<file path="src/rtl/pipe_stage_reg.sv">
// rtl/pipe_stage_reg.sv - Parametrised valid/ready pipeline stage register with stall, flush and optional skid entry
//
// Build option: define PIPE_STAGE_SKID_EN for a two-entry (main + skid) stage
// with a registered in_ready. Without it the stage holds a single entry and
// in_ready is combinational.

module pipe_stage_reg #(
  parameter int                CTRL_W   = 9,
  parameter int                DATA_W   = 143,
  parameter logic [DATA_W-1:0] DATA_RST = '0
) (
  input  logic              clk,
  input  logic              rst_n,
  input  logic              flush,
  input  logic              in_valid,
  output logic              in_ready,
  input  logic [CTRL_W-1:0] in_ctrl,
  input  logic [DATA_W-1:0] in_data,
  output logic              out_valid,
  input  logic              out_ready,
  output logic [CTRL_W-1:0] out_ctrl,
  output logic [DATA_W-1:0] out_data
);

  logic              r_valid;
  logic [CTRL_W-1:0] r_ctrl;
  logic [DATA_W-1:0] r_data;
  logic              w_in_fire;

`ifdef PIPE_STAGE_SKID_EN

  logic              r_skid_valid;
  logic [CTRL_W-1:0] r_skid_ctrl;
  logic [DATA_W-1:0] r_skid_data;
  logic              w_main_free;

  // Ready comes straight from a flop, so it never depends on out_ready.
  assign in_ready    = !r_skid_valid;
  assign w_in_fire   = in_valid & in_ready;
  // Main entry can take new contents this edge (empty or being drained).
  assign w_main_free = !r_valid | out_ready;

  // Main valid: refilled from skid first (FIFO order), otherwise from input.
  always_ff @(posedge clk or negedge rst_n) begin
    if (!rst_n) begin
      r_valid <= 1'b0;
    end else if (flush) begin
      r_valid <= 1'b0;
    end else if (w_main_free) begin
      r_valid <= r_skid_valid | w_in_fire;
    end
  end

  // Main payload: written only when something actually moves into it.
  always_ff @(posedge clk or negedge rst_n) begin
    if (!rst_n) begin
      r_ctrl <= '0;
      r_data <= DATA_RST;
    end else if (!flush && w_main_free) begin
      if (r_skid_valid) begin
        r_ctrl <= r_skid_ctrl;
        r_data <= r_skid_data;
      end else if (w_in_fire) begin
        r_ctrl <= in_ctrl;
        r_data <= in_data;
      end
    end
  end

  // Skid valid: fills when input arrives while main is stalled, empties when main frees.
  always_ff @(posedge clk or negedge rst_n) begin
    if (!rst_n) begin
      r_skid_valid <= 1'b0;
    end else if (flush) begin
      r_skid_valid <= 1'b0;
    end else if (w_main_free) begin
      r_skid_valid <= 1'b0;
    end else if (w_in_fire) begin
      r_skid_valid <= 1'b1;
    end
  end

  // Skid payload: captures the input that could not go to a stalled main entry.
  always_ff @(posedge clk or negedge rst_n) begin
    if (!rst_n) begin
      r_skid_ctrl <= '0;
      r_skid_data <= DATA_RST;
    end else if (!flush && !w_main_free && w_in_fire) begin
      r_skid_ctrl <= in_ctrl;
      r_skid_data <= in_data;
    end
  end

`else

  // Accept when empty, draining, or flushing (flush discards input, so never block upstream).
  assign in_ready  = flush | !r_valid | out_ready;
  assign w_in_fire = in_valid & in_ready;

  // Valid: cleared by flush, otherwise follows the input whenever the slot opens.
  always_ff @(posedge clk or negedge rst_n) begin
    if (!rst_n) begin
      r_valid <= 1'b0;
    end else if (flush) begin
      r_valid <= 1'b0;
    end else if (in_ready) begin
      r_valid <= in_valid;
    end
  end

  // Payload: loaded only on an accepted input so idle cycles do not toggle it.
  always_ff @(posedge clk or negedge rst_n) begin
    if (!rst_n) begin
      r_ctrl <= '0;
      r_data <= DATA_RST;
    end else if (!flush && w_in_fire) begin
      r_ctrl <= in_ctrl;
      r_data <= in_data;
    end
  end

`endif

  // A bubble must never carry write enables, so control is gated by valid.
  assign out_valid = r_valid;
  assign out_ctrl  = r_valid ? r_ctrl : '0;
  assign out_data  = r_data;

endmodule

</file>
<file path="config.mk">
export PLATFORM = asap7
export DESIGN_NAME = pipe_stage_reg
export DESIGN_NICKNAME = d
export VERILOG_FILES = /design/src/rtl/pipe_stage_reg.sv
export SDC_FILE = /design/constraint.sdc
export NUM_CORES = 1
export LEC_CHECK = 0
export BUFFER_PORTS_ARGS = -buffer_cell BUFx2_ASAP7_75t_R
export CAP_MARGIN = 10
export CORE_MARGIN = 1
export CORE_UTILIZATION = 54
export CORNER = BC
export CTS_CLUSTER_DIAMETER = 25
export CTS_CLUSTER_SIZE = 20
export DETAILED_ROUTE_END_ITERATION = 8
export GPL_ROUTABILITY_DRIVEN = 0
export PLACE_DENSITY = 0.87
export SYNTH_ARGS = -nofsm -noshare
export SYNTH_HDL_FRONTEND = slang
export SYNTH_SLANG_ARGS = --single-unit
</file>
<file path="constraint.sdc">
# times in ps, capacitances in fF
create_clock -name clk -period 340 [get_ports clk]
set_clock_uncertainty 10 [all_clocks]
set_input_delay 51 -clock clk [delete_from_list [all_inputs] [get_ports clk]]
set_output_delay 51 -clock clk [all_outputs]
set_load 1 [all_outputs]
</file>
<file path="asap7_excerpts/config.mk">
# Some lines of asap7/config.mk
# A value set with ?= is a default, which the design's own settings replace.
export DONT_USE_CELLS          = *x1p*_ASAP7* *xp*_ASAP7*
export DONT_USE_CELLS          += SDF* ICG*
export PLACE_DENSITY ?= 0.60
export MIN_ROUTING_LAYER       ?= M2
export MIN_CLK_ROUTING_LAYER   ?= M4
export MAX_ROUTING_LAYER       ?= M7
</file>
<file path="asap7_excerpts/tech.lef">
# Some lines of asap7/lef/asap7_tech_1x_201209.lef
LAYER M1
  TYPE ROUTING ;
  DIRECTION VERTICAL ;
  PITCH 0.036 ;
  WIDTH 0.018 ;
END M1
LAYER M2
  TYPE ROUTING ;
  DIRECTION HORIZONTAL ;
  WIDTH 0.018 ;
  PITCH 0.045 0.036 ;
END M2
LAYER M3
  TYPE ROUTING ;
  DIRECTION VERTICAL ;
  PITCH 0.036 ;
  WIDTH 0.018 ;
END M3
LAYER M4
  TYPE ROUTING ;
  DIRECTION HORIZONTAL ;
  PITCH 0.048 ;
  WIDTH 0.024 ;
END M4
LAYER M5
  TYPE ROUTING ;
  DIRECTION VERTICAL ;
  PITCH 0.048 ;
  WIDTH 0.024 ;
END M5
LAYER M6
  TYPE ROUTING ;
  DIRECTION HORIZONTAL ;
  PITCH 0.064 ;
  WIDTH 0.032 ;
END M6
LAYER M7
  TYPE ROUTING ;
  DIRECTION VERTICAL ;
  PITCH 0.064 ;
  WIDTH 0.032 ;
  TYPE ROUTING ;
  DIRECTION VERTICAL ;
END M7
# Some lines of asap7/lef/asap7sc7p5t_28_R_1x_220121a.lef
SITE asap7sc7p5t
  CLASS CORE ;
  SIZE 0.054 BY 0.270 ;
END asap7sc7p5t
</file>
<file path="asap7_excerpts/setRC.tcl">
# Some lines of asap7/setRC.tcl
# Resistance in kohm and capacitance in fF, per um of wire. Final timing uses extracted values instead.
set_layer_rc -layer M2 -resistance 4.62311E-02 -capacitance 1.84542E-01
set_layer_rc -layer M3 -resistance 3.63251E-02 -capacitance 1.53955E-01
set_layer_rc -layer M4 -resistance 2.03083E-02 -capacitance 1.89434E-01
set_layer_rc -layer M5 -resistance 1.93005E-02 -capacitance 1.71593E-01
set_layer_rc -layer M6 -resistance 1.18619E-02 -capacitance 1.76146E-01
set_layer_rc -layer M7 -resistance 1.25311E-02 -capacitance 1.47030E-01
set_wire_rc -signal -resistance 3.23151E-02 -capacitance 1.73323E-01
set_wire_rc -clock -resistance 5.13971E-02 -capacitance 1.44549E-01
</file>
<file path="asap7_excerpts/cells.lib">
/* An excerpt, not the whole library; the values are those that the flow read. It holds, for a
   selection of cell families, the type with the most total area after synthesis of run 1. It also
   covers part of the worst setup path after layout of run 1. Delay tables are given for some arcs
   of that path. Units and nominal conditions, the same in each file, are given once. Other cells,
   attributes and tables are omitted. */
/* asap7/lib/NLDM/asap7sc7p5t_AO_RVT_FF_nldm_211120.lib.gz */
library (asap7sc7p5t_AO_RVT_FF_nldm_211120) {
  delay_model : table_lookup;
  capacitive_load_unit (1,ff);
  leakage_power_unit : "1pW";
  time_unit : "1ps";
  voltage_unit : "1V";
  input_threshold_pct_fall : 50;
  input_threshold_pct_rise : 50;
  nom_temperature : 0;
  nom_voltage : 0.77;
  output_threshold_pct_fall : 50;
  output_threshold_pct_rise : 50;
  slew_lower_threshold_pct_fall : 10;
  slew_lower_threshold_pct_rise : 10;
  slew_upper_threshold_pct_fall : 90;
  slew_upper_threshold_pct_rise : 90;
  operating_conditions (PVT_0P77V_0C) {
    process : 1;
    temperature : 0;
    voltage : 0.77;
  }
  cell (AO21x1_ASAP7_75t_R) {
    area : 0.08748;
    leakage_power () {
      value : 82.0151;
    }
    pin (Y) {
      direction : output;
      function : "(A1 * A2) + (B)";
    }
    pin (A1) {
      direction : input;
      capacitance : 0.620008;
    }
    pin (A2) {
      direction : input;
      capacitance : 0.634173;
    }
    pin (B) {
      direction : input;
      capacitance : 0.634463;
    }
  }
}
/* asap7/lib/NLDM/asap7sc7p5t_SIMPLE_RVT_FF_nldm_211120.lib.gz */
library (asap7sc7p5t_SIMPLE_RVT_FF_nldm_250407) {
  lu_table_template (delay_template_7x7) {
    variable_1 : input_net_transition;
    variable_2 : total_output_net_capacitance;
  }
  cell (AND4x1_ASAP7_75t_R) {
    area : 0.10206;
    cell_leakage_power : 60.849;
    leakage_power () {
      value : 60.849;
    }
    pin (Y) {
      direction : output;
      function : "(A * B * C * D)";
    }
    pin (A) {
      direction : input;
      capacitance : 0.65759;
    }
    pin (B) {
      direction : input;
      capacitance : 0.613859;
    }
    pin (C) {
      direction : input;
      capacitance : 0.612111;
    }
    pin (D) {
      direction : input;
      capacitance : 0.630056;
    }
  }
  cell (NAND3x2_ASAP7_75t_R) {
    area : 0.2916;
    pin (Y) {
      direction : output;
      function : "(!A) + (!B) + (!C)";
      timing () {
        related_pin : "C";
        timing_sense : negative_unate;
        timing_type : combinational;
        cell_rise (delay_template_7x7) {
          index_1 ("5, 10, 20, 40, 80, 160, 320");
          index_2 ("1.44, 2.88, 5.76, 11.52, 23.04, 46.08, 92.16");
          values ( \
            "11.0168, 13.1208, 17.181, 25.0695, 40.6003, 71.4848, 133.091", \
            "12.6401, 14.7646, 18.8369, 26.7509, 42.2988, 73.1862, 134.822", \
            "16.028, 18.1761, 22.2731, 30.2018, 45.773, 76.6707, 138.349", \
            "21.4927, 24.2158, 28.9988, 37.2159, 52.8142, 83.7323, 145.382", \
            "29.5332, 33.115, 39.2086, 49.7299, 66.9229, 97.8938, 159.523", \
            "42.0154, 46.4477, 54.2482, 68.0439, 90.321, 126.134, 188.074", \
            "61.843, 67.5094, 77.646, 95.2801, 124.27, 171.071, 243.966" \
          );
        }
      }
    }
    pin (A) {
      direction : input;
      capacitance : 2.8911;
    }
    pin (B) {
      direction : input;
      capacitance : 2.82094;
    }
    pin (C) {
      direction : input;
      capacitance : 2.6173;
    }
  }
  cell (OR2x4_ASAP7_75t_R) {
    area : 0.11664;
    pin (Y) {
      direction : output;
      function : "(A) + (B)";
      timing () {
        related_pin : "A";
        timing_sense : positive_unate;
        timing_type : combinational;
        cell_fall (delay_template_7x7) {
          index_1 ("5, 10, 20, 40, 80, 160, 320");
          index_2 ("2.88, 5.76, 11.52, 23.04, 46.08, 92.16, 184.32");
          values ( \
            "23.249, 26.1255, 30.7901, 38.6729, 52.8715, 80.1356, 134.147", \
            "24.4623, 27.3348, 31.9941, 39.8946, 54.0903, 81.346, 135.362", \
            "26.8251, 29.6953, 34.3681, 42.2595, 56.4745, 83.7366, 137.765", \
            "31.1244, 34.0159, 38.7146, 46.6244, 60.8251, 88.0921, 142.117", \
            "37.5409, 40.5531, 45.3923, 53.4924, 67.8474, 95.116, 149.16", \
            "46.8531, 50.0504, 55.1469, 63.4771, 77.996, 105.39, 159.428", \
            "60.1581, 63.6322, 69.2203, 78.0007, 92.9095, 120.33, 174.186" \
          );
        }
      }
    }
    pin (A) {
      direction : input;
      capacitance : 0.573016;
    }
    pin (B) {
      direction : input;
      capacitance : 0.571923;
    }
  }
}
/* asap7/lib/NLDM/asap7sc7p5t_SEQ_RVT_FF_nldm_220123.lib */
library (asap7sc7p5t_SEQ_RVT_FF_nldm_220123) {
  lu_table_template (delay_template_7x7) {
    variable_1 : input_net_transition;
    variable_2 : total_output_net_capacitance;
  }
  cell (DFFASRHQNx1_ASAP7_75t_R) {
    area : 0.37908;
    leakage_power () {
      value : 190.671;
    }
    pin (QN) {
      direction : output;
      function : "IQN";
      timing () {
        related_pin : "CLK";
        timing_sense : non_unate;
        timing_type : rising_edge;
        cell_fall (delay_template_7x7) {
          index_1 ("5, 10, 20, 40, 80, 160, 320");
          index_2 ("0.72, 1.44, 2.88, 5.76, 11.52, 23.04, 46.08");
          values ( \
            "36.5224, 40.4407, 46.7566, 56.3899, 71.9257, 99.6584, 153.253", \
            "38.0546, 41.9779, 48.2945, 57.9249, 73.4601, 101.169, 154.744", \
            "40.8568, 44.7739, 51.0991, 60.73, 76.2625, 103.966, 157.508", \
            "45.0069, 48.9207, 55.2367, 64.8754, 80.4174, 108.155, 161.747", \
            "50.5199, 54.4289, 60.7485, 70.3828, 85.9414, 113.695, 167.257", \
            "57.7569, 61.6462, 67.9493, 77.5765, 93.1119, 120.851, 174.49", \
            "66.8251, 70.6945, 76.9778, 86.5942, 102.135, 129.85, 183.41" \
          );
        }
      }
    }
    pin (CLK) {
      direction : input;
      capacitance : 0.503152;
    }
    pin (D) {
      direction : input;
      capacitance : 0.623429;
    }
    pin (RESETN) {
      direction : input;
      capacitance : 0.802909;
    }
    pin (SETN) {
      direction : input;
      capacitance : 1.16446;
    }
    ff (IQN,IQNN) {
      clear : "!SETN";
      clocked_on : "CLK";
      next_state : "!D";
      preset : "!RESETN";
    }
  }
}
</file>
# Cells and area after synthesis of run 1, for the excerpt's cell types
synth_cells_by_type:
  columns: ["cell_type", "count", "total_area_um2"]
  rows:
  - ["DFFASRHQNx1", 153, 57.999]
  - ["AND4x1", 152, 15.513]
  - ["AO21x1", 152, 13.297]
  - ["NAND3x2", 1, 0.292]
  - ["types not in the excerpt (11)", 235, 13.064]
  - ["all cells", 693, 100.165]

# Cell delays on the worst setup path of the routed design of run 1
# With extracted wires. A load is pins plus wire; the timer also models wire resistance, so a delay can differ from the table's value at that load.
layout_path_start:
  path_kind: "register to register"
  launch_clk_at_ps: 67.5
layout_path_arcs:
  columns: ["cell_type", "arc", "edges", "wire_delay_in_ps", "input_slew_ps", "output_load_fF", "arc_delay_ps", "t_out_ps"]
  rows:
  - ["DFFASRHQNx1", "CLK -> QN", "rise -> fall", 0.0, 17.3, 1.47, 44.1, 111.5]
  - ["OR2x4", "A -> Y", "fall -> fall", 0.1, 19.2, 22.35, 38.4, 150.0]
  - ["NAND3x2", "C -> Y", "fall -> rise", 0.6, 40.1, 2.99, 24.4, 175.0]
  - ["BUFx6f", "A -> Y", "rise -> rise", 0.4, 30.9, 61.26, 22.6, 197.9]
  - ["AO21x1", "A2 -> Y", "rise -> rise", 57.5, 183.8, 0.96, 28.4, 283.8]
layout_capture:
  t_arrival_ps: 283.9
  required_ps: 376.3
  setup_slack_ps: 92.4

==> impl_results.md, run 1 <==
* I/O pin total at 311
* Synth top area cells: DFFASRHQNx1 (58%), AND4x1 (15%), AO21x1 (13%), INVx1 (6.7%), BUFx2 (4.0%)
* Total CTS buffers at 17
* Nature of the critical path startpoint: flop
* Post-Route WL at 2940 um
* Vias in the first global route at 8183
* Core box area at 183 sq um
* 1st-pass router iterations at 4
* Sequential share of the synthesized area at 57.9%
* Syn Inst Count at 693
* Drt via density at 6.93
* Total congestion overflow at 0
* Switching power total at 0.574 mW
* First-pass GRT wire length at 4270 um
* Pwr dens at 12900 nW/um^2
* Largest net degree at the start of global routing at 89
* CTS sink cnt at 153
* CP required at 376 ps
* Initial Utilization at 54.7%
* Placed wire-length estimate at 1830 um
* Synth Warn # at 1
* CTS H-tree lvls at 4
* Die span in x at 15.6 um
* FMAX at 4040 MHz
* Number of port buffers at 310
* 1st-iter DRT viols at 354
* Final Non-Filler Cells at 1359
* Layout cell share with drive strength beyond 1 at 38.4%
* Hold_ws at 2.73 ps
* Syn-to-layout area delta at 43.7%
* Slowest cell on crit path: DFFASRHQNx1
* Mapped Area at 100 sq um
* R2R setup slack at 92 ps
* Clk network pwr share at 34.9%
* Reg2reg start: out_valid
* Worst hold endpoint: out_data[127]
* Place WS at 106 ps
* Worst-path cell chain: OR2x4 > NAND3x2 > BUFx6f > AO21x1
* Final worst setup slack at 92.4 ps
* Switching share of power at 31.0%
* Dominant cell type by area after synthesis: DFFASRHQNx1
* Leak at 64.6 nW
* DRC violations left at 0
* Setup TNS at 0 ps
* Final min period at 248 ps
* WS Path Type: flop to flop
* #FFs+latches synth at 153
* DIE AREA at 244 sq um
* Tot GR Track Use at 13.6%
* Maximum vdd drop at 0.00549 V
* CP Capture Type: flop
* Nets at 1403
* Status: finished clean
* Relative slew slack at 42.4%
* Skew-Pair Late Insertion Delay at 67 ps
* Setup violations, final at 0
* CTS max path bufs at 2
* Max incr delay on CP at 44 ps
* Worst hold start: in_data[127]
* Comb pwr share at 26.9%
* DR vias at 9416
* Die Ht at 15.6 um
* Average cell area after synthesis at 0.145 sq um
* Inst Count DP at 1202
* Ant diodes at 0
* Synth top area share at 57.9%
* Internal power at 1.28 mW
* Post-DRT Antenna Nets at 0
* Sequential Power Share at 38.2%
* Yosys cell types at 15
* Tightest Hold Check Type: input port to flop
* Final hold vios at 0
* Final Max Slew Viols at 0
* FP Rows at 50
* RSZ-0062 raised after global routing: false
* Hold path cells at 3
* Worst r2r path cells at 4
* Clock root cell: BUFx4
* Worst path arrival time at 284 ps
* Max-cap violations at 0
* Largest fanout on the critical path at 77
* Clock slew at reported path FFs at 17 ps
* CTS tree: done
* Tcrit/Tclk final at 72.8%
* Actual slew at the worst max-slew pin at 184 ps
* Wire length per cell at 2.16 um
* Reg2reg end: out_data[62]
## logic make-up after synthesis
group	share of synthesized area [%]
flip-flops	57.9
other	0.0437
AND/OR/NAND/NOR	16.7
AO/OA/AOI/OAI	13.4
buffers and inverters	11.9
## critical path: cells and delay by family (launching register included)
kind                   cells  cell delay (ps)
and+or+nand+nor            2               63
DFF                        1               44
AOI/OAI and AO/OA          1               28
buffers and inverters      1               23
## through the flow
stage	cell area, sq um	total power [mW]	util [%]
finish	144	1.85	78.6
global route	144	1.90	78.6
CTS	140	1.83	76.6
detailed placement	129	1.17	70.6
global placement	129	1.17	70.6
floorplan	107	0.978	-
## layer usage
metal	track usage, %	vias up	routed length (um)
M7	0	-	0
M6	0	0	0
M5	4.80	0	151
M4	7.65	167	543
M3	25.2	1114	1400
M2	30.3	4857	844
M1	-	3278	-
## power groups by stage
stage                     Sequential, mW  Combinational, mW  Clock [mW]
after floorplan                    0.715              0.263           0
after global placement             0.717              0.449           0
final                              0.709              0.498       0.647
after CTS                          0.708              0.475       0.645
after detailed placement           0.719              0.453           0
after global routing               0.712              0.519       0.671
## final cells by class
class	instances	area (sq um)
clock buffer	21	4.13
clock inverter	11	1.44
fill	767	39.1
inverter	155	6.79
multi-input combinational	317	30.2
sequential	153	58.0
tap	100	2.92
tie	153	6.69
timing repair buffer	449	33.7
## worst max path at each step
stage,from,end,slack [ps]
4_1_cts,out_valid,in_ready,108
3_5_place_dp,flush,out_data[55],106
5_1_grt,out_valid,in_ready,98
3_3_place_gp,flush,out_data[62],108
2_1_floorplan,out_ready,out_data[100],162
6_report,out_valid,out_data[62],92
## cell usage in the layout (no fill, tap or decap)
master / count
BUFx10: 16
BUFx6f: 7
OR2x4: 1
BUFx8: 3
BUFx4: 1
CKINVDCx5p33: 1
AO21x1: 152
INVx5: 3
INVx1: 154
BUFx12: 1
NAND3x2: 1
CKINVDCx6p67: 1
AOI21x1: 1
TIEHIx1: 153
BUFx24: 1
INVx2: 1
BUFx2: 433
INVx4: 2
NOR2x1: 9
AND4x1: 152
DFFASRHQNx1: 153
OR3x1: 1
INVx3: 4
BUFx3: 8
## flip-flops by register name, indices dropped and copies added, names as in the netlist
name	count
out_data	143
out_valid	1
r_ctrl	9
## Yosys cell counts
library cell / count
BUFx2: 55
AND4x1: 152
INVx2: 1
BUFx6f: 1
NAND3x2: 1
TIEHIx1: 1
INVx1: 154
OR3x1: 1
BUFx3: 10
OR2x2: 1
AOI21x1: 1
BUFx4f: 1
DFFASRHQNx1: 153
AO21x1: 152
NOR2x1: 9
## timing repair
item / in CTS / in global routing
setup buffers: 0 / 0
hold buffers: 74 / 51
endpoints found under the setup margin: 0 / 0
resized for setup: 0 / 0
hold endpoints to repair: 73 / 55
(Power assumes the default switching activity.)
==> run 2: changes to the inputs <==
--- a/config.mk
+++ b/config.mk
@@ -8,13 +8,13 @@
 export BUFFER_PORTS_ARGS = -buffer_cell BUFx2_ASAP7_75t_R
 export CAP_MARGIN = 10
 export CORE_MARGIN = 1
-export CORE_UTILIZATION = 54
+export CORE_UTILIZATION = 50
 export CORNER = BC
 export CTS_CLUSTER_DIAMETER = 25
 export CTS_CLUSTER_SIZE = 20
 export DETAILED_ROUTE_END_ITERATION = 8
 export GPL_ROUTABILITY_DRIVEN = 0
-export PLACE_DENSITY = 0.87
+export PLACE_DENSITY = 0.82
 export SYNTH_ARGS = -nofsm -noshare
 export SYNTH_HDL_FRONTEND = slang
 export SYNTH_SLANG_ARGS = --single-unit
==> constraint.sdc (replaced) <==
# times in ps, capacitances in fF
create_clock -name clk -period 241 [get_ports clk]
set_clock_uncertainty 10 [all_clocks]
set_input_delay 36.15 -clock clk [delete_from_list [all_inputs] [get_ports clk]]
set_output_delay 36.15 -clock clk [all_outputs]
set_load 1 [all_outputs]
==> impl_results.md, run 2 (same netlist as run 1, synthesis figures left out) <==
* Status: finished with violations
* Violated checks: negative setup slack
* DIE AREA at 261 sq um (+7.0%)
* Place WS at 44.6 ps (-61.3 ps)
* Actual slew at the worst max-slew pin at 236 ps (+52.0 ps)
* FF+latch area at 58.0 sq um (unchanged)
* CTS max path bufs at 2 (unchanged)
* Setup violations, final at 36 (+36)
* Layout cell share with drive strength beyond 1 at 46.7% (+8.2 points)
* Largest fanout on the critical path at 153 (+99%)
* Commonest non-fill, non-tap cell in the layout: BUFx2
* Number of port buffers at 310 (unchanged)
* First-pass GRT wire length at 4800 um (+12%)
* FMAX at 4030 MHz (-0.25%)
* Die Ht at 16.2 um (+3.4%)
* Pwr dens at 16800 nW/um^2 (+30%)
* Clock slew at reported path FFs at 12 ps (-5 ps)
* FP Rows at 52 (+4.0%)
* Post-Route WL at 3360 um (+14%)
* Final min period at 248 ps (+0.622 ps)
* M4 Use GR at 6.65% (-1.0 points)
* Maximum vdd drop at 0.00738 V (+34%)
* CTS tree: done
* Final Max Slew Viols at 0 (unchanged)
* Leak at 73.6 nW (+14%)
* Ant diodes at 0 (unchanged)
* WS Path Type: flop to flop
* Gr busiest metal: M3
* Worst path arrival time at 294 ps (+10 ps)
* Die span in x at 16.2 um (+3.4%)
* Final hold vios at 0 (unchanged)
* 1st-pass router iterations at 4 (unchanged)
* DRC violations left at 0 (unchanged)
* CP required at 287 ps (-90 ps)
* Tcrit/Tclk final at 103% (+30 points)
* Multi-input logic area at 30.2 sq um (unchanged)
* DR vias at 10400 (+10%)
* Most frequent cells in the layout: BUFx2 (627), INVx1 (154), DFFASRHQNx1 (153), TIEHIx1 (153)
* Largest register FFs at 143 (unchanged)
* Post-CTS sizing at 0 (unchanged)
* Fillers at 737 (-3.9%)
* Skew-Pair Late Insertion Delay at 61 ps (-7 ps)
* Max-cap violations at 0 (unchanged)
* Total CTS buffers at 17 (unchanged)
* GR Util M3 at 29.5% (+4.3 points)
* Relative slew slack at 26.1% (-16 points)
* CTS sink cnt at 153 (unchanged)
* Vias in the first global route at 9383 (+15%)
* Final worst setup slack at -7.21 ps (-99.6 ps)
* Tot GR Track Use at 14.3% (+0.65 points)
* Drt via density at 6.67 (-3.7%)
* Nature of the critical path startpoint: flop
* 1st-iter DRT viols at 327 (-7.6%)
* CTS H-tree lvls at 4 (unchanged)
* Core box area at 198 sq um (+8.1%)
* CP Capture Type: flop
* Setup TNS at -132 ps (-132 ps)
* I/O pin total at 311 (unchanged)
* Nets at 1599 (+14%)
* Syn-to-layout area delta at 57.4%
* Clock root cell: BUFx4
* Initial Utilization at 50.6% (-4.1 points)
* Placement Cell Area at 130 sq um (+0.47%)
* RSZ-0062 raised after global routing: false
* Total congestion overflow at 0 (unchanged)
* Wire length per cell at 2.16 um (-0.15%)
* Tightest Hold Check Type: input port to flop
* Post-DRT Antenna Nets at 0 (unchanged)
* Global Route M2 Usage at 29.5% (-0.81 points)
* Largest net degree at the start of global routing at 154 (+73%)
* Placed wire-length estimate at 1840 um (+0.93%)
* Final instance area at 158 sq um (+9.6%)
run 2: changes by cell type in the layout (fill, tap and decap cells not counted), sizes merged:
cell     change
CKINVDC      -2
BUF        +195
INV          +1
run 2: repair_timing:
item	CTS	global route
endpoints found under the hold margin	188	35
hold buffers	250	68
setup buffers	0	0
run 2: final timing paths:
path | start | slack [ps] | depth (start not counted) | end
worst max-delay path | out_valid | -7 | 4 | out_data[117]
worst min-delay path | in_data[83] | 1 | 4 | out_data[83]
worst max register to register | out_valid | -7 | 4 | out_data[117]
worst min register to register | out_data[123] | 38 | 2 | out_data[123]
max in group asynchronous | rst_n | 160 | 4 | out_data[73]
min in group asynchronous | rst_n | 7 | 4 | out_data[118]
run 2: report_power, final:
group | total [mW] | leakage, nW | switching (mW) | internal (mW)
logic | 0.783 | 51.9 | 0.382 | 0.402
registers | 1.00 | 17.5 | 0.0523 | 0.950
clock network | 0.858 | 4.23 | 0.391 | 0.467
run 2: per-stage QoR:
step | std cells | hold slack [ps] | utilization [%] | power, mW
6_report | 1557 | 1.14 | 79.7 | 2.64
5_1_grt | 1557 | -0.0286 | 79.7 | 2.70
4_1_cts | 1489 | -13.9 | 77.2 | 2.58
3_5_place_dp | 1209 | 37.1 | 65.6 | 1.66
3_3_place_gp | 1209 | 36.5 | 65.6 | 1.65
2_1_floorplan | 845 | 9.25 | - | 1.38
run 2: critical path, cell delays in order (launching register included):
cell	delay, ps
DFFASRHQNx1	44
OR2x4	29
BUFx24	28
AND4x1	41
AO21x1	17
run 2: layout make-up:
type                            instances  share of cell area, %
Sequential cell                       153                   36.8
Tie cell                              153                   4.24
Tap cell                              104                   1.92
Multi-Input combinational cell        317                   19.2
Inverter                              155                   4.31
Clock buffer                           20                   2.44
Timing Repair Buffer                  645                   30.6
Clock inverter                         10                  0.527
run 2: routing by layer:
layer | wire length [um] | vias up
M1 | - | 3668
M2 | 893 | 5261
M3 | 1710 | 1240
M4 | 594 | 217
M5 | 161 | 0
M6 | 0 | 0
M7 | 0 | -
==> run 3: changes to the inputs <==
--- a/config.mk
+++ b/config.mk
@@ -5,10 +5,11 @@
 export SDC_FILE = /design/constraint.sdc
 export NUM_CORES = 1
 export LEC_CHECK = 0
+export ABC_AREA = 1
 export BUFFER_PORTS_ARGS = -buffer_cell BUFx2_ASAP7_75t_R
 export CAP_MARGIN = 10
 export CORE_MARGIN = 1
-export CORE_UTILIZATION = 50
+export CORE_UTILIZATION = 53
 export CORNER = BC
 export CTS_CLUSTER_DIAMETER = 25
 export CTS_CLUSTER_SIZE = 20
==> impl_results.md, run 3 <==
* Status: finished clean
* Nature of the critical path startpoint: flop
* Relative slew slack at 66.6% (+40 points)
* Placed wire-length estimate at 2250 um (+22%)
* #FFs+latches synth at 153 (unchanged)
* DRC violations left at 0 (unchanged)
* FMAX at 4300 MHz (+6.7%)
* Ant diodes at 0 (unchanged)
* Placement Cell Area at 162 sq um (+25%)
* Clock slew at reported path FFs at 15 ps (+2 ps)
* RSZ-0062 raised after global routing: false
* FF+latch area at 58.0 sq um (unchanged)
* Pwr dens at 15700 nW/um^2 (-6.5%)
* CTS H-tree lvls at 4 (unchanged)
* Synth top area cells: DFFASRHQNx1 (44%), NOR3x1 (17%), AOI21x1 (14%), NOR2x1 (10%), INVx1 (5.1%)
* Mapped Area at 131 sq um (+31%)
* CTS sink cnt at 153 (unchanged)
* Fillers at 858 (+16%)
* Simple logic cell fraction of the synthesized area at 31.2% (+14 points)
* Vias in the first global route at 10800 (+15%)
* Sequential share of the synthesized area at 44.3% (-14 points)
* Initial Utilization at 54.3% (+3.7 points)
* Top post-synthesis cells by count: INVx1 (154), DFFASRHQNx1 (153), NOR2x1 (153)
* Synth Warn # at 1 (unchanged)
* Final instance area at 192 sq um (+22%)
* Layout cell share with drive strength beyond 1 at 45.7% (-0.91 points)
* Final hold vios at 0 (unchanged)
* Syn-to-layout area delta at 46.7%
* Wire length per cell at 2.09 um (-3.2%)
* 1st-pass router iterations at 4 (unchanged)
* Tcrit/Tclk final at 96.5% (-6.5 points)
* Worst path arrival time at 186 ps (-107 ps)
* Setup TNS at 0 ps (+132 ps)
* Core Util, Final at 79.7% (about the same)
* Yosys cell types at 18 (+3)
* Dominant cell type by area after synthesis: DFFASRHQNx1
* Core box area at 241 sq um (+22%)
* Drt via density at 6.39 (-4.2%)
* Post-synthesis xor/xnor area fraction at 0% (unchanged)
* WS Path Type: flop to output pin
* DIE AREA at 314 sq um (+20%)
* Most frequent cell after synthesis: INVx1
* Nets at 1814 (+13%)
* FP Rows at 57 (+9.6%)
* Post-DRT Antenna Nets at 0 (unchanged)
* Adder-cell share of the synthesized area at 0% (unchanged)
* Syn Inst Count at 848 (+22%)
* Clock root cell: BUFx4
* Multi-input logic area at 58.8 sq um (+94%)
* CP required at 195 ps (-92 ps)
* Largest register FFs at 143 (unchanged)
* I/O pin total at 311 (unchanged)
* Skew-Pair Late Insertion Delay at 63 ps (+2 ps)
* Setup violations, final at 0 (-100%)
* Leak at 88.4 nW (+20%)
* 1st-iter DRT viols at 194 (-41%)
* Max incr delay on CP at 51 ps (+7 ps)
* Largest net degree at the start of global routing at 38 (-75%)
* Actual slew at the worst max-slew pin at 107 ps (-129 ps)
* Commonest non-fill, non-tap cell in the layout: BUFx2
* Total CTS buffers at 17 (unchanged)
* Number of port buffers at 310 (unchanged)
* Largest fanout on the critical path at 24 (-84%)
* Final min period at 233 ps (-15.6 ps)
* Tightest Hold Check Type: input port to async pin
* CTS max path bufs at 2 (unchanged)
* First-pass GRT wire length at 5560 um (+16%)
* Synth top area share at 44.3% (-14 points)
* Largest family of logic cells by synthesized area: simple AND/OR/NAND/NOR gates
* Die span in x at 17.7 um (+9.7%)
* Compound-cell area share of the yosys netlist at 13.5% (+0.15 points)
* Asr flop ratio synth at 100% (unchanged)
* Average cell area after synthesis at 0.154 sq um (+6.8%)
* CP Capture Type: output pin
* Ys flop type: DFFASRHQNx1
* Maximum vdd drop at 0.00714 V (-3.2%)
* CTS tree: done
* Max-cap violations at 0 (unchanged)
* R2R setup slack at 22 ps (+29 ps)
* Post-Route WL at 3730 um (+11%)
* Most frequent cells in the layout: BUFx2 (657), INVx1 (154), DFFASRHQNx1 (153), TIEHIx1 (153), AOI21x1 (152)
* DR vias at 11400 (+9.8%)
* Final Max Slew Viols at 0 (unchanged)
* Tot GR Track Use at 13.6% (-0.68 points)
* Total congestion overflow at 0 (unchanged)
* Die Ht at 17.7 um (+9.7%)
* Slowest cell on crit path: DFFASRHQNx1
* Worst-path cell chain: NOR2x2 > BUFx10 > NAND2x2 > BUFx2
[run 3: area by class of cell]
class | count | area share, %
Timing Repair Buffer | 706 | 27.8
Clock buffer | 20 | 1.92
Inverter | 156 | 3.59
Clock inverter | 12 | 0.683
Tie cell | 153 | 3.48
Multi-Input combinational cell | 470 | 30.6
Tap cell | 114 | 1.73
Sequential cell | 153 | 30.2
[run 3: final timing paths]
check	startpoint	end	cells past startpoint
max in group asynchronous	rst_n	out_data[51]	4
max	out_valid	in_ready	4
min	rst_n	out_data[109]	4
min reg2reg	out_data[84]	out_data[84]	3
min in group clk	in_data[37]	out_data[37]	5
max reg2reg	out_valid	out_data[103]	6
[run 3: layer usage]
layer / track usage, % / wire length (um) / vias to the layer above
M1: - / - / 4091
M2: 29.4 / 1130 / 6044
M3: 27.8 / 1890 / 1089
M4: 5.84 / 566 / 171
M5: 3.66 / 144 / 2
M6: 0 / 0 / 2
M7: 0 / 0 / -
[run 3: timing repair]
action / in CTS / in global routing
resized for setup: 2 / 0
hold buffers: 289 / 57
setup buffers: 0 / 1
pin swaps: 0 / 1
endpoints found under the setup margin: 1 / 1
endpoints found under the hold margin: 177 / 37
[run 3: report_power, final]
part | leakage, nW | switching, mW | internal [mW] | total [mW]
combinational | 65.3 | 0.585 | 0.454 | 1.04
sequential | 18.8 | 0.0534 | 1.05 | 1.10
clock | 4.28 | 0.416 | 0.453 | 0.868
[run 3: metrics by stage]
stage / worst slack, ps / hold slack, ps / power (mW) / cells
floorplan: 79.6 / 9.25 / 1.69 / 1000
global placement: 43.0 / 32.2 / 2.00 / 1405
detailed placement: 42.0 / 32.2 / 2.01 / 1405
CTS: 3.68 / -21.2 / 2.97 / 1726
global route: 3.32 / -0.311 / 3.09 / 1784
finish: 8.43 / 0.861 / 3.01 / 1784
[run 3: cell families (layout without fill, tap and decap cells)]
logic type             after synthesis  count (layout)
and+or+nand+nor                    318             318
buffers and inverters              224             894
DFF                                153             153
AOI/OAI and AO/OA                  152             152
other                                1             153
[run 3: worst max-delay path: cells and delay by family, from the launching register on]
kind,cells,cell delay (ps)
flops,1,51
buf+inv,2,40
simple gates,2,26
